The PDK used here is IHP SG13G2 with a modified .lib file: the timing, capacitance and power values were changed, while the .lef, .gds and wire RC files are unchanged. All results below are for the modified .lib, and differ from what the original PDK gives.

==> config.mk <==
export PLATFORM = ihp-sg13g2
export DESIGN_NAME = vec_chk_mem
export DESIGN_NICKNAME = d
export VERILOG_FILES = /design/src/rtl/vec_chk_mem.sv
export SDC_FILE = /design/constraint.sdc
export NUM_CORES = 1
export LEC_CHECK = 0
export BUFFER_PORTS_ARGS = -buffer_cell sg13g2_buf_2
export CAP_MARGIN = 20
export CORE_ASPECT_RATIO = 0.7
export CORE_MARGIN = 24
export CORE_UTILIZATION = 35
export CTS_CLUSTER_DIAMETER = 80
export DETAILED_ROUTE_END_ITERATION = 7
export LIB_FILES = /design/modified/sg13g2_stdcell_typ_1p20V_25C.lib
export MAX_ROUTING_LAYER = Metal4
export PLACE_DENSITY = 0.57
export SLEW_MARGIN = 15
export SYNTH_ARGS = -nofsm -noshare
export SYNTH_HDL_FRONTEND = slang
export SYNTH_SLANG_ARGS = --single-unit
export TNS_END_PERCENT = 10
==> constraint.sdc <==
create_clock -name clk -period 0.8 [get_ports clk]
set_input_delay 0.16 -clock clk [delete_from_list [all_inputs] [get_ports clk]]
set_output_delay 0.16 -clock clk [all_outputs]
set_load 0.01 [all_outputs]
==> src/rtl/vec_chk_mem.sv <==
// Vector store: one word per slot holding {stimulus, expected, mask}.
// Synchronous write, asynchronous read, deliberately not reset so that a
// loaded table survives a reset of the checker.
module vec_chk_mem #(
   parameter int DEPTH  = 8,
   parameter int WORD_W = 5,
   parameter int ADDR_W = 3
) (
   input  logic              clk,
   input  logic              we,
   input  logic [ADDR_W-1:0] waddr,
   input  logic [WORD_W-1:0] wdata,
   input  logic [ADDR_W-1:0] raddr,
   output logic [WORD_W-1:0] rdata
);

   logic [WORD_W-1:0] mem_r [DEPTH];

   // Write port: store one slot per enabled edge.
   always_ff @(posedge clk) begin
      if (we) begin
         mem_r[waddr] <= wdata;
      end
   end

   assign rdata = mem_r[raddr];

endmodule

==> ihp-sg13g2_excerpts/config.mk <==
# Excerpt of ihp-sg13g2/config.mk
# A value set with ?= is a default, which the design's own settings replace.
export DONT_USE_CELLS += \
sg13g2_lgcp_1 \
sg13g2_sighold \
sg13g2_slgcp_1 \
sg13g2_dfrbp_2
export MIN_ROUTING_LAYER    ?= Metal2
export MAX_ROUTING_LAYER    ?= Metal5
==> ihp-sg13g2_excerpts/tech.lef <==
# Excerpt of ihp-sg13g2/lef/sg13g2_tech.lef
LAYER Metal1
  TYPE ROUTING ;
  DIRECTION HORIZONTAL ;
  PITCH 0.42 ;
  WIDTH 0.16 ;
END Metal1
LAYER Metal2
  TYPE ROUTING ;
  DIRECTION VERTICAL ;
  PITCH 0.48 ;
  WIDTH 0.20 ;
END Metal2
LAYER Metal3
  TYPE ROUTING ;
  DIRECTION HORIZONTAL ;
  PITCH 0.42 ;
  WIDTH 0.20 ;
END Metal3
LAYER Metal4
  TYPE ROUTING ;
  DIRECTION VERTICAL ;
  PITCH 0.48 ;
  WIDTH 0.20 ;
END Metal4
LAYER Metal5
  TYPE ROUTING ;
  DIRECTION HORIZONTAL ;
  PITCH 0.42 ;
  WIDTH 0.20 ;
END Metal5
# Excerpt of ihp-sg13g2/lef/sg13g2_stdcell.lef
SITE CoreSite
  CLASS CORE ;
  SIZE 0.48 BY 3.78 ;
END CoreSite
==> ihp-sg13g2_excerpts/setRC.tcl <==
# Excerpt of ihp-sg13g2/setRC.tcl
# Resistance in kohm and capacitance in pF, per um of wire. Final timing uses extracted values instead.
set_layer_rc -layer Metal2 -resistance 2.53519E-03 -capacitance 1.69121E-04
set_layer_rc -layer Metal3 -resistance 1.54329E-03 -capacitance 1.82832E-04
set_layer_rc -layer Metal4 -resistance 6.31424E-04 -capacitance 1.66454E-04
set_layer_rc -layer Metal5 -resistance 6.84051E-04 -capacitance 8.57431E-05
set_wire_rc -signal -resistance 2.07259E-03 -capacitance 1.73072E-04
set_wire_rc -clock -resistance 2.48603E-03 -capacitance 1.44812E-04
==> ihp-sg13g2_excerpts/modified/cells.lib <==
/* modified .lib (not the original values) */
/* An excerpt, not the whole library; the values are the modified ones that the flow read. Cells:
   for some kinds of gate, the type with the most instances after synthesis (run 1). It also covers
   part of the worst setup path after layout (run 1). Some of that path's arcs have their delay
   table, with only the index points near the path's slews and loads. Further tables are examples,
   with their first few index points only. Other cells, attributes and tables are omitted. */
/* /design/modified/sg13g2_stdcell_typ_1p20V_25C.lib (modified) */
library (sg13g2_stdcell_typ_1p20V_25C) {
  delay_model : table_lookup;
  capacitive_load_unit (1,pf);
  leakage_power_unit : "1pW";
  time_unit : "1ns";
  voltage_unit : "1V";
  nom_voltage : 1.2;
  power_lut_template (POWER_7x7ds1) {
    variable_1 : input_transition_time;
    variable_2 : total_output_net_capacitance;
  }
  lu_table_template (TIMING_DELAY_7x7ds1) {
    variable_1 : input_net_transition;
    variable_2 : total_output_net_capacitance;
  }
  power_lut_template (passive_POWER_7x1ds1) {
    variable_1 : input_transition_time;
  }
  cell (sg13g2_buf_16) {
    area : 45.36;
    cell_leakage_power : 1925.69;
    pin (X) {
      direction : "output";
      function : "A";
    }
    pin (A) {
      direction : "input";
      capacitance : 0.0160269;
    }
  }
  cell (sg13g2_buf_2) {
    area : 9.072;
    pin (X) {
      direction : "output";
      function : "A";
      timing () {
        related_pin : "A";
        timing_sense : positive_unate;
        timing_type : combinational;
        cell_fall (TIMING_DELAY_7x7ds1) {
          index_1 ("0.0186, 0.0966");
          index_2 ("0.001, 0.0468, 0.078");
          values ( \
            "0.0708153, 0.142179, 0.182939", \
            "0.112901, 0.185773, 0.226632" \
          );
        }
      }
    }
    pin (A) {
      direction : "input";
      capacitance : 0.0024621;
    }
  }
  cell (sg13g2_dfrbpq_1) {
    area : 48.9888;
    cell_leakage_power : 581.988;
    pin (Q) {
      direction : "output";
      function : "IQ";
      timing () {
        related_pin : "CLK";
        timing_sense : non_unate;
        timing_type : rising_edge;
        cell_fall (TIMING_DELAY_7x7ds1) {
          index_1 ("0.0186, 0.0966");
          index_2 ("0.001, 0.0234");
          values ( \
            "0.168171, 0.227939", \
            "0.209164, 0.26907" \
          );
        }
      }
    }
    pin (CLK) {
      direction : "input";
      capacitance : 0.00246502;
      internal_power () {
        rise_power (passive_POWER_7x1ds1) {
          index_1 ("0.0186, 0.0966, 0.174");
          values ( \
            "0.00784323, 0.00756895, 0.0075877" \
          );
        }
      }
    }
    pin (D) {
      direction : "input";
      capacitance : 0.00126346;
    }
    pin (RESET_B) {
      direction : "input";
      capacitance : 0.00452713;
    }
    ff (IQ,IQN) {
      clear : "RESET_B'";
      clocked_on : "CLK";
      next_state : "D";
    }
  }
  cell (sg13g2_mux2_1) {
    area : 18.144;
    cell_leakage_power : 339.948;
    pin (X) {
      direction : "output";
      function : "(!S*A0)+(S*A1)";
      timing () {
        related_pin : "A1";
        timing_sense : positive_unate;
        timing_type : combinational;
        cell_fall (TIMING_DELAY_7x7ds1) {
          index_1 ("0.0186, 0.0966");
          index_2 ("0.001, 0.0234");
          values ( \
            "0.110573, 0.195816", \
            "0.14669, 0.233058" \
          );
        }
      }
      internal_power () {
        related_pin : "S";
        rise_power (POWER_7x7ds1) {
          index_1 ("0.0186, 0.0966");
          index_2 ("0.001, 0.0234, 0.039");
          values ( \
            "0.00544606, 0.00567442, 0.00569092", \
            "0.00539126, 0.00560804, 0.00564308" \
          );
        }
      }
    }
    pin (A0) {
      direction : "input";
      capacitance : 0.00228005;
    }
    pin (A1) {
      direction : "input";
      capacitance : 0.00236538;
    }
    pin (S) {
      direction : "input";
      capacitance : 0.00414125;
    }
  }
  cell (sg13g2_mux4_1) {
    area : 38.1024;
    pin (X) {
      direction : "output";
      function : "(A0*(!S0*!S1))+(A1*(S0*!S1))+(A2*(!S0*S1))+(A3*(S0*S1))";
      timing () {
        related_pin : "A2";
        timing_sense : positive_unate;
        timing_type : combinational;
        cell_fall (TIMING_DELAY_7x7ds1) {
          index_1 ("0.0186, 0.0966");
          index_2 ("0.001, 0.0234, 0.039");
          values ( \
            "0.193668, 0.286064, 0.331191", \
            "0.230085, 0.322493, 0.368124" \
          );
        }
      }
    }
    pin (A0) {
      direction : "input";
      capacitance : 0.00228157;
    }
    pin (A1) {
      direction : "input";
      capacitance : 0.00226299;
    }
    pin (A2) {
      direction : "input";
      capacitance : 0.00228046;
    }
    pin (A3) {
      direction : "input";
      capacitance : 0.0023311;
    }
    pin (S0) {
      direction : "input";
      capacitance : 0.006764;
    }
    pin (S1) {
      direction : "input";
      capacitance : 0.0041148;
    }
  }
  cell (sg13g2_nand2b_2) {
    area : 14.5152;
    cell_leakage_power : 299.419;
    pin (Y) {
      direction : "output";
      function : "!(!A_N*B)";
      timing () {
        related_pin : "A_N";
        timing_sense : positive_unate;
        timing_type : combinational;
        cell_rise (TIMING_DELAY_7x7ds1) {
          index_1 ("0.0186, 0.0966, 0.174");
          index_2 ("0.001, 0.0468, 0.078");
          values ( \
            "0.0556783, 0.111709, 0.147411", \
            "0.0879975, 0.144543, 0.180263", \
            "0.109832, 0.167306, 0.202889" \
          );
        }
      }
    }
    pin (A_N) {
      direction : "input";
      capacitance : 0.00213369;
    }
    pin (B) {
      direction : "input";
      capacitance : 0.00544719;
    }
  }
  cell (sg13g2_nor2_2) {
    area : 10.8864;
    cell_leakage_power : 172.495;
    pin (Y) {
      direction : "output";
      function : "!(A+B)";
      timing () {
        related_pin : "A";
        timing_sense : negative_unate;
        timing_type : combinational;
        cell_rise (TIMING_DELAY_7x7ds1) {
          index_1 ("0.0186, 0.0966, 0.174");
          index_2 ("0.001, 0.0234, 0.039");
          values ( \
            "0.0307278, 0.0828383, 0.118217", \
            "0.0489279, 0.10678, 0.14278", \
            "0.0581805, 0.125369, 0.163469" \
          );
        }
      }
      internal_power () {
        related_pin : "B";
        rise_power (POWER_7x7ds1) {
          index_1 ("0.0186, 0.0966, 0.174");
          index_2 ("0.001, 0.0234");
          values ( \
            "0.00349027, 0.00415413", \
            "0.00345062, 0.00368701", \
            "0.00371914, 0.00363209" \
          );
        }
      }
    }
    pin (A) {
      direction : "input";
      capacitance : 0.00441052;
    }
    pin (B) {
      direction : "input";
      capacitance : 0.00425928;
    }
  }
  cell (sg13g2_or2_1) {
    area : 9.072;
    cell_leakage_power : 93.0649;
    pin (X) {
      direction : "output";
      function : "(A+B)";
      timing () {
        related_pin : "A";
        timing_sense : positive_unate;
        timing_type : combinational;
        cell_rise (TIMING_DELAY_7x7ds1) {
          index_1 ("0.0186, 0.0966");
          index_2 ("0.001, 0.0234, 0.039");
          values ( \
            "0.0580577, 0.126011, 0.170747", \
            "0.0963363, 0.164829, 0.209619" \
          );
        }
      }
    }
    pin (A) {
      direction : "input";
      capacitance : 0.00199969;
    }
    pin (B) {
      direction : "input";
      capacitance : 0.00186067;
    }
  }
  cell (sg13g2_tiehi) {
    area : 7.2576;
    cell_leakage_power : 52.2595;
    pin (L_HI) {
      direction : "output";
      function : "1";
    }
  }
}
Results with the modified .lib:
### Cells and area after synthesis (run 1), for the excerpt's cell types

Cells by type
* mux2_1: count 45, area 816.5 µm²
* dfrbpq_1: count 40, area 1959.6 µm²
* mux4_1: count 10, area 381.0 µm²
* nor2_2: count 5, area 54.4 µm²
* nand2b_2: count 3, area 43.5 µm²
* buf_16: count 1, area 45.4 µm²
* buf_2: count 1, area 9.1 µm²
* or2_1: count 1, area 9.1 µm²
* tiehi: count 1, area 7.3 µm²
* types not in the excerpt (5): count 6, area 58.1 µm²
* total: count 113, area 3383.9 µm²

### Slew, load and delay along the final worst setup path (run 1)

Extracted parasitics: loads include the wires, and delays are computed at the effective capacitance, not at the whole load.

* kind: flip-flop to output port
* launch clock arrival: 0.2613 ns

Arcs
* dfrbpq_1: arc CLK -> Q, edges rise -> fall, wire delay to the input 0.0000 ns, slew at the input 0.0441 ns, output load 0.0071 pF, arc delay 0.1979 ns, arrival at the output 0.4592 ns
* mux4_1: arc A2 -> X, edges fall -> fall, wire delay to the input 0.0000 ns, slew at the input 0.0338 ns, output load 0.0069 pF, arc delay 0.2250 ns, arrival at the output 0.6842 ns
* mux2_1: arc A1 -> X, edges fall -> fall, wire delay to the input 0.0001 ns, slew at the input 0.0555 ns, output load 0.0052 pF, arc delay 0.1438 ns, arrival at the output 0.8282 ns
* buf_2: arc A -> X, edges fall -> fall, wire delay to the input 0.0001 ns, slew at the input 0.0468 ns, output load 0.0133 pF, arc delay 0.1053 ns, arrival at the output 0.9336 ns

* arrival: 0.9338 ns
* required time: 0.6400 ns
* setup slack: -0.2938 ns

Results with the modified .lib:
==> impl_metrics.py, run 1 <==
metrics = {
    "outcome": {
        "status": "complete, but fails checks",
        "violations": "setup timing",
    },
    "sta": {
        "hold_slack_ps": 175.4,
        "slew_headroom_pct": 92.69,
        "fin_ws_ps": -293.7,
        "maxClockFrequency_mhz": 914.3,
        "period_needed_ps": 1094,
        "finalHoldViolCount": 0,
        "worst_slew_pin_slew_ps": 183.4,
        "rsz0062_at_grt": "true",
        "tns_ps": -1455,
        "fanout_violations": 0,
        "fin_worst_skew_ps": 0,
        "setup_viol": 5,
        "slew_violations": 0,
        "finalCritPeriodShare_pct": 136.7,
    },
    "synthesis": {
        "postSynthCellCount": 113,
        "avgSynthCellArea_um2": 29.95,
        "synth_top_area_share_pct": 57.91,
        "yosysMostFrequentCell": "mux2_1",
        "ys_seq_area_share_pct": 57.91,
        "ys_ff_latch": 40,
        "synth_commonest_cells": "mux2_1 (45), dfrbpq_1 (40), mux4_1 (10), nor2_2 (5), nand2b_2 (3)",
        "yosysWarnings": 1,
        "synth_area_leaders": "dfrbpq_1 (58%), mux2_1 (24%), mux4_1 (11%)",
        "synth.distinct_cells": 14,
        "yosys_most_used_dff": "dfrbpq_1",
        "synth_area_mm2": 0.003384,
        "yosysTopAreaCell": "dfrbpq_1",
    },
    "clock_tree": {
        "root_buffer": "buf_4",
        "cts.clk_slew.worst_paths_ps": 50,
        "cts_buffers": 9,
        "cts_tree": "built",
        "ctsHoldBuffers": 0,
        "clock_sinks": 40,
        "clkLatencyLatePin_ps": 260,
        "h-tree-depth": 3,
        "ctsLongestPathBuffers": 2,
    },
    "die": {
        "taps": 0,
        "fp.dieW_um": 165.5,
        "rows": 21,
        "dieArea_mm2": 0.02156,
        "core_mm2": 0.009297,
        "ios": 18,
        "die_h_um": 130.3,
        "start_util_pct": 36.40,
    },
    "critical_path": {
        "crit_type": "reg -> out",
        "cp-end-kind": "primary output",
        "startpoint_type": "flip-flop",
        "critPathRequiredTime_ps": 640,
        "regToRegSetupSlack_ps": 190,
        "crit_fanout": 2,
        "crit_arrival_ps": 930,
    },
    "power": {
        "clkPwrFrac_pct": 18.0,
        "p_leak_nw": 329.3,
        "p_switching_w": 0.0007476,
        "switching_share_pct": 20.87,
        "comb_power_share_pct": 14.5,
        "powerDensity_mw_per_mm2": 873.0,
        "power_frac_seq_pct": 67.5,
        "p_int_w": 0.002834,
        "ir_drop_mv": 4.503,
    },
    "finish": {
        "diodes": 0,
        "largest_register_ffs": 40,
        "reg_top3": "mem_r (40)",
        "syn_to_final_growth_pct": 21.23,
        "drive_gt1_share_pct": 20.20,
        "top_register": "mem_r",
        "num-fill-cells": 551,
        "fin_area_mm2": 0.004102,
        "final_nets": 213,
        "layout.cells.non_filler": 198,
    },
    "drt": {
        "vias": 1090,
        "final_antenna_net_count": 0,
        "routed_wl_um": 5619,
        "wl_metal4_um": 1,
        "drtIter0Drc": 30,
        "metal3WireLength_um": 2838,
        "wl_per_cell_um": 28.38,
        "drt-metal2-wl_um": 2779,
        "drc": 0,
        "drtPass1Iterations": 3,
        "viasPerCell": 5.505,
    },
    "placement": {
        "place_area_mm2": 0.003946,
        "io_buffers": 17,
        "hpwlAfterDp_um": 4157,
        "dp_cells": 186,
        "pre_cts_slack_ps": -262.3,
        "gp_congestion": 0.6246,
    },
    "flow_run": {
        "cap_violations": 0,
    },
    "global_route": {
        "grt_pass1_vias": 1249,
        "grt_util_all_layers_pct": 5.235,
        "overflow": 0,
        "antenna_found_initial": 0,
        "grt_first_pass_wirelength_um": 8719,
        "grt_max_degree": 9,
    },
    "hold_path": {
        "hold_class": "in -> reg",
    },
}
routing by layer:
| layer | GRT usage, % | vias to the layer above | part of all wire, % |
|---|---|---|---|
| Metal1 | - | 595 | - |
| Metal2 | 8.088 | 493 | 49 |
| Metal3 | 7.163 | 2 | 51 |
| Metal4 | 0 | 0 | 0.018 |
| Metal5 | - | - | 0 |
logic make-up (layout without fill, tap and decap cells):
family        Yosys count  count (layout)  share of synthesized area [%]
simple gates           14              14                          4.450
buf+inv                 3              49                          2.038
other cells             1              40                         0.2145
flops                  40              40                          57.91
mux                    55              55                          35.39
worst max-delay path, stage by stage (launching register included):
cell and delay, ps:
dfrbpq_1 200, mux4_1 230, mux2_1 140, buf_2 110
final cells by class:
class | count | area, µm² | area share, %
Timing Repair Buffer | 40 | 370.1 | 9.023
Clock buffer | 9 | 130.6 | 3.184
Multi-Input combinational cell | 69 | 1348 | 32.86
Tie cell | 40 | 290.3 | 7.077
Sequential cell | 40 | 1963 | 47.85
placed cells by master, fill, tap and decap left out:
cell	n
mux2_1	45
tiehi	40
dfrbpq_1	38
buf_1	20
buf_2	17
mux4_1	10
buf_4	9
nor2_2	5
nand2b_2	3
buf_8	3
nand2b_1	2
dfrbpq_2	2
nand2_2	1
nand2_1	1
or2_1	1
nor2_1	1
power by group through the flow:
stage	clock [W]	sequential, W	combinational [W]
2_1_floorplan	0	0.00239	0.000325
4_1_cts	0.000670	0.00242	0.000531
6_report	0.000643	0.00242	0.000520
3_3_place_gp	0	0.00244	0.000501
3_5_place_dp	0	0.00245	0.000516
5_1_grt	0.000744	0.00246	0.000605
path summary, 6_finish.rpt:
kind / start / endpoint / cells past startpoint
worst min-delay path: wdata[2] / mem_r[2][2] / 2
worst max-delay path: mem_r[3][0] / rdata[0] / 3
worst max register to register: mem_r[3][0] / mem_r[3][0] / 3
worst min register to register: mem_r[4][1] / mem_r[4][1] / 1
through the flow:
stage | util (%) | total power, W
3_5_place_dp | 42.45 | 0.002961
6_report | 44.13 | 0.003582
3_3_place_gp | 42.45 | 0.002941
4_1_cts | 44.01 | 0.003621
2_1_floorplan | - | 0.002716
5_1_grt | 44.13 | 0.003806
repair_timing:
item                                   4_1_cts  5_1_grt
setup buffers                                2        1
setup endpoints to repair                    5        5
endpoints found under the hold margin        0        0
gates cloned                                 0        0
resized for setup                            0        2
No activity file was read; power rests on OpenSTA's default activity.
==> inputs of run 2 (changes only) <==
--- a/config.mk
+++ b/config.mk
@@ -6,14 +6,11 @@
 export NUM_CORES = 1
 export LEC_CHECK = 0
 export BUFFER_PORTS_ARGS = -buffer_cell sg13g2_buf_2
-export CAP_MARGIN = 20
 export CORE_ASPECT_RATIO = 0.7
 export CORE_MARGIN = 24
 export CORE_UTILIZATION = 35
-export CTS_CLUSTER_DIAMETER = 80
 export DETAILED_ROUTE_END_ITERATION = 7
 export LIB_FILES = /design/modified/sg13g2_stdcell_typ_1p20V_25C.lib
-export MAX_ROUTING_LAYER = Metal4
 export PLACE_DENSITY = 0.57
 export SLEW_MARGIN = 15
 export SYNTH_ARGS = -nofsm -noshare
Results with the modified .lib:
==> run 2 against run 1 <==
  * The flow still finishes with violations (setup timing)
  * Sequential power about the same
  * Clock-buffer cell count is the same
  * Critical path depth is the same
  * Final area did not move
  * Combinational power hardly changed
  * First-iteration DRC count is 10% lower
  * Via count up 1.1%
  * Worst hold slack worse by 6.2 ps
  * Power is essentially flat
  * Clock skew unchanged
  * Cell count unchanged
  * Die area unchanged
  * Critical path type unchanged
==> impl_metrics.py, run 2 (synthesized netlist as in run 1, its figures left out) <==
metrics = {
    "clock_tree": {
        "h-tree-depth": 3,
        "ctsLongestPathBuffers": 2,
        "cts_tree": "built",
        "root_buffer": "buf_4",
        "cts.clk_slew.worst_paths_ps": 50,
        "ctsHoldBuffers": 0,
        "clock_sinks": 40,
        "clkLatencyLatePin_ps": 260,
        "cts_buffers": 9,
    },
    "sta": {
        "maxClockFrequency_mhz": 910.8,
        "fin_worst_skew_ps": 0,
        "hold_slack_ps": 169.2,
        "finalCritPeriodShare_pct": 137.2,
        "slew_headroom_pct": 92.63,
        "slew_violations": 0,
        "rsz0062_at_grt": "true",
        "finalHoldViolCount": 0,
        "worst_slew_pin_slew_ps": 184.8,
        "setup_viol": 5,
        "period_needed_ps": 1098,
        "fanout_violations": 0,
        "fin_ws_ps": -298.0,
    },
    "placement": {
        "dp_cells": 186,
        "place_area_mm2": 0.003946,
        "hpwlAfterDp_um": 4157,
        "gp_congestion": 0.5059,
        "io_buffers": 17,
    },
    "finish": {
        "fin_area_mm2": 0.004102,
        "layout.cells.non_filler": 198,
        "mostFrequentLayoutCell": "mux2_1",
        "final_nets": 213,
        "utilization_pct": 44.13,
        "largest_register_ffs": 40,
        "drive_gt1_share_pct": 20.20,
        "diodes": 0,
        "num-fill-cells": 551,
        "regArea_mm2": 0.001963,
        "top_register": "mem_r",
        "layout_common_cells": "mux2_1 (45), tiehi (40), dfrbpq_1 (38), buf_1 (20), buf_2 (17)",
        "reg_top3": "mem_r (40)",
        "syn_to_final_growth_pct": 21.23,
        "multi_input_area_mm2": 0.001348,
    },
    "drt": {
        "wl_per_cell_um": 28.36,
        "drtPass1Iterations": 4,
        "viasPerCell": 5.566,
        "drc": 0,
        "drtIter0Drc": 27,
        "vias": 1102,
        "final_antenna_net_count": 0,
        "routed_wl_um": 5616,
    },
    "die": {
        "fp.dieW_um": 165.5,
        "start_util_pct": 36.40,
        "rows": 21,
        "taps": 0,
        "dieArea_mm2": 0.02156,
        "core_mm2": 0.009297,
        "ios": 18,
        "die_h_um": 130.3,
    },
    "global_route": {
        "grt_first_pass_wirelength_um": 8697,
        "overflow": 0,
        "antenna_found_initial": 0,
        "grt_max_degree": 9,
        "grt_util_all_layers_pct": 3.764,
        "grt_pass1_vias": 1254,
    },
    "power": {
        "ir_drop_mv": 4.511,
        "power_frac_seq_pct": 67.5,
        "p_switching_w": 0.0007474,
        "p_leak_nw": 329.3,
        "powerDensity_mw_per_mm2": 873.0,
        "clkPwrFrac_pct": 17.9,
        "switching_share_pct": 20.87,
        "p_int_w": 0.002834,
        "comb_power_share_pct": 14.6,
    },
    "hold_path": {
        "hold_class": "in -> reg",
    },
    "critical_path": {
        "crit_type": "reg -> out",
        "crit_arrival_ps": 940,
        "critPathRequiredTime_ps": 640,
        "cp-end-kind": "primary output",
        "crit_fanout": 2,
        "startpoint_type": "flip-flop",
    },
    "outcome": {
        "status": "complete, but fails checks",
        "violations": "setup timing",
    },
    "flow_run": {
        "cap_violations": 0,
    },
}
[run 2: repair_timing]
action | 4_1_cts | 5_1_grt
resized for setup | 0 | 2
endpoints found under the setup margin | 5 | 5
setup buffers | 2 | 1
[run 2: worst paths after layout]
| check | startpoint | end | slack [ps] | depth (start not counted) |
|---|---|---|---|---|
| worst min register to register | mem_r[4][1] | mem_r[4][1] | 350 | 1 |
| worst min-delay path | wdata[2] | mem_r[2][2] | 170 | 2 |
| worst max-delay path | mem_r[6][4] | rdata[4] | -300 | 3 |
| worst max register to register | mem_r[3][0] | mem_r[3][0] | 200 | 3 |
[run 2: through the flow]
stage	TNS (ps)	power, W	setup slack, ps
detailed placement	-2636	0.002961	-262.3
finish	-1466	0.003581	-298.0
CTS	-1575	0.003621	-320.5
floorplan	0	0.002716	12.63
global route	-1833	0.003801	-389.3
global placement	-2315	0.002941	-235.1
[run 2: power by group through the flow]
stage / combinational [W] / sequential [W] / clock [W]
5_1_grt: 0.000605 / 0.00246 / 0.000739
3_3_place_gp: 0.000501 / 0.00244 / 0
6_report: 0.000523 / 0.00242 / 0.000640
4_1_cts: 0.000531 / 0.00242 / 0.000670
2_1_floorplan: 0.000325 / 0.00239 / 0
3_5_place_dp: 0.000516 / 0.00245 / 0
[run 2: final cells by class]
cell class / instances / share of cell area (%)
tie: 40 / 7.077
sequential: 40 / 47.85
clock buffer: 9 / 3.184
multi-input combinational: 69 / 32.86
timing repair buffer: 40 / 9.023
[run 2: per-layer routing]
| layer | wire (µm) | vias to the layer above | share of wire, % | GRT usage [%] |
|---|---|---|---|---|
| Metal1 | - | 595 | - | - |
| Metal2 | 2731 | 501 | 49 | 8.027 |
| Metal3 | 2848 | 6 | 51 | 7.080 |
| Metal4 | 36 | 0 | 0.64 | 0 |
| Metal5 | 0 | - | 0 | 0 |
[run 2: critical path, cell delays in order (launching register included)]
cell and delay, ps:
dfrbpq_1 200, mux4_1 220, mux2_1 140, buf_2 110
==> inputs of run 3 (changes only) <==
--- a/config.mk
+++ b/config.mk
@@ -8,10 +8,10 @@
 export BUFFER_PORTS_ARGS = -buffer_cell sg13g2_buf_2
 export CORE_ASPECT_RATIO = 0.7
 export CORE_MARGIN = 24
-export CORE_UTILIZATION = 35
+export CORE_UTILIZATION = 50
 export DETAILED_ROUTE_END_ITERATION = 7
 export LIB_FILES = /design/modified/sg13g2_stdcell_typ_1p20V_25C.lib
-export PLACE_DENSITY = 0.57
+export PLACE_DENSITY = 0.75
 export SLEW_MARGIN = 15
 export SYNTH_ARGS = -nofsm -noshare
 export SYNTH_HDL_FRONTEND = slang
==> constraint.sdc (replaced) <==
create_clock -name clk -period 1.2 [get_ports clk]
set_input_delay 0.24 -clock clk [delete_from_list [all_inputs] [get_ports clk]]
set_output_delay 0.24 -clock clk [all_outputs]
set_load 0.01 [all_outputs]
Results with the modified .lib:
==> run 3 against run 2 <==
  * The flow now finishes without violations
  * Die area decreased by 21%
  * Via count down 9.3%
  * Clock power decreased by 34%
  * Cell count is 9.6% lower
  * Global-route usage up 0.86 points
  * Sequential cell count stayed put
  * Clock skew did not move
  * Register-to-register slack better by 530 ps
  * Clock-buffer cell count stayed put
  * Core utilization is 19 points higher
  * Critical path type unchanged
==> impl_metrics.py, run 3 (synthesized netlist as in run 1, its figures left out) <==
metrics = {
    "sta": {
        "fin_worst_skew_ps": 0,
        "maxClockFrequency_mhz": 842.4,
        "fanout_violations": 0,
        "slew_violations": 0,
        "slew_headroom_pct": 92.56,
        "hold_slack_ps": 255.6,
        "finalCritPeriodShare_pct": 98.92,
        "finalHoldViolCount": 0,
        "rsz0062_at_grt": "true",
        "setup_viol": 0,
        "worst_slew_pin_slew_ps": 186.5,
        "period_needed_ps": 1187,
    },
    "die": {
        "ios": 18,
        "taps": 0,
        "die_h_um": 116.8,
        "fp.dieW_um": 146.3,
        "core_mm2": 0.006292,
        "rows": 17,
        "dieArea_mm2": 0.01710,
        "start_util_pct": 53.78,
    },
    "critical_path": {
        "path_cells": "mux4_1, mux2_1, buf_2",
        "rr_endpoint": "mem_r[1][1]",
        "critPathRequiredTime_ps": 960,
        "startpoint_type": "flip-flop",
        "cp-end-kind": "primary output",
        "r2r_cells": 1,
        "crit_arrival_ps": 950,
        "critPathMaxStageDelay_ps": 220,
        "regToRegSetupSlack_ps": 730,
        "r2r_start": "mem_r[1][1]",
        "critPathSlowestCell": "mux4_1",
        "crit_fanout": 2,
        "crit_type": "reg -> out",
    },
    "power": {
        "p_switching_w": 0.0004827,
        "total_power_w": 0.002353,
        "p_int_w": 0.001870,
        "powerDensity_mw_per_mm2": 592.7,
        "power_frac_seq_pct": 69.0,
        "ir_drop_mv": 4.694,
        "comb_power_share_pct": 13.0,
        "p_leak_nw": 172.4,
        "switching_share_pct": 20.52,
        "clkPwrFrac_pct": 18.0,
    },
    "drt": {
        "drtIter0Drc": 38,
        "routed_wl_um": 5324,
        "drtPass1Iterations": 4,
        "drc": 0,
        "viasPerCell": 5.587,
        "final_antenna_net_count": 0,
        "vias": 1000,
        "wl_per_cell_um": 29.74,
    },
    "hold_path": {
        "hold_class": "in -> reg",
        "hp-start": "wdata[0]",
        "hold_path_depth": 2,
        "hold_end": "mem_r[7][0]",
    },
    "finish": {
        "diodes": 0,
        "largest_register_ffs": 40,
        "syn_to_final_growth_pct": 17.32,
        "layout_common_cells": "mux2_1 (45), tiehi (40), dfrbpq_1 (35), buf_2 (17), mux4_1 (10)",
        "final_nets": 194,
        "reg_top3": "mem_r (40)",
        "top_register": "mem_r",
        "num-fill-cells": 292,
        "drive_gt1_share_pct": 24.02,
        "mostFrequentLayoutCell": "mux2_1",
    },
    "placement": {
        "gp_congestion": 0.4708,
        "hpwlAfterDp_um": 4096,
        "io_buffers": 17,
    },
    "clock_tree": {
        "cts_setup_buffers": 0,
        "h-tree-depth": 3,
        "ctsHoldBuffers": 0,
        "root_buffer": "buf_4",
        "clkLatencyLatePin_ps": 260,
        "cts_tree": "built",
        "clock_sinks": 40,
        "ctsLongestPathBuffers": 2,
        "cts_buffers": 9,
        "cts.clk_slew.worst_paths_ps": 50,
    },
    "global_route": {
        "grt_util_all_layers_pct": 4.620,
        "groute.layer.metal2.usage_pct": 11.63,
        "use_metal4_pct": 0.1590,
        "grt_max_degree": 9,
        "grt_use_metal3_pct": 7.210,
        "overflow": 0,
        "grt_most_used_layer": "Metal2",
        "grt_pass1_vias": 1186,
        "antenna_found_initial": 0,
        "grt_first_pass_wirelength_um": 8352,
    },
    "flow_run": {
        "cap_violations": 0,
    },
    "outcome": {
        "status": "finished, final reports clean",
    },
}
==> run 3: changes by cell type in the layout (fill, tap and decap cells not counted) <==
cell / before / now
buf_1: 20 / 1
dfrbpq_1: 38 / 35
dfrbpq_2: 2 / 5
==> run 3: critical path: cells and delay by family (launching register included) <==
kind | cells | cell delay (ps)
multiplexers | 2 | 370
flip-flops | 1 | 200
buffers and inverters | 1 | 110
==> run 3: cell type report <==
type	count	area (µm²)	area share, %
Clock buffer	9	130.6	3.291
Timing Repair Buffer	21	232.2	5.850
Sequential cell	40	1969	49.59
Tie cell	40	290.3	7.313
Multi-Input combinational cell	69	1348	33.96
==> run 3: power groups by stage <==
stage,sequential (W),clock (W),combinational (W)
6_report,0.00162,0.000422,0.000307
5_1_grt,0.00165,0.000485,0.000352
4_1_cts,0.00162,0.000436,0.000314
3_5_place_dp,0.00164,0,0.000308
3_3_place_gp,0.00163,0,0.000297
2_1_floorplan,0.00159,0,0.000217
==> run 3: worst max path at each step <==
stage	start	to	slack [ps]
after floorplan	raddr[2]	rdata[0]	250
after global placement	raddr[2]	rdata[2]	-20
after detailed placement	raddr[2]	rdata[4]	-40
after CTS	mem_r[6][2]	rdata[2]	-20
after global routing	mem_r[6][2]	rdata[2]	-80
final	mem_r[6][2]	rdata[2]	10
==> run 3: timing repair <==
action                                  4_1_cts  5_1_grt
endpoints found under the setup margin        5        5
cloned                                        0        0
pin swaps                                     0        0
resized for setup                             1        5
==> run 3: routing by layer <==
layer / up-vias / wire length, µm
Metal1: 556 / -
Metal2: 436 / 3023
Metal3: 8 / 2245
Metal4: 0 / 55
Metal5: - / 0
==> run 3: through the flow <==
step | utilization (%) | instances | cell area, µm² | TNS (ps) | worst slack (ps)
3_3_place_gp | 60.64 | 170 | 3816 | -47.22 | -17.73
3_5_place_dp | 60.64 | 170 | 3816 | -145.5 | -38.52
4_1_cts | 62.95 | 179 | 3961 | -15.52 | -15.52
2_1_floorplan | - | 152 | 3667 | 0 | 252.6
6_report | 63.09 | 179 | 3970 | 0 | 12.98
5_1_grt | 63.09 | 179 | 3970 | -256.3 | -82.29
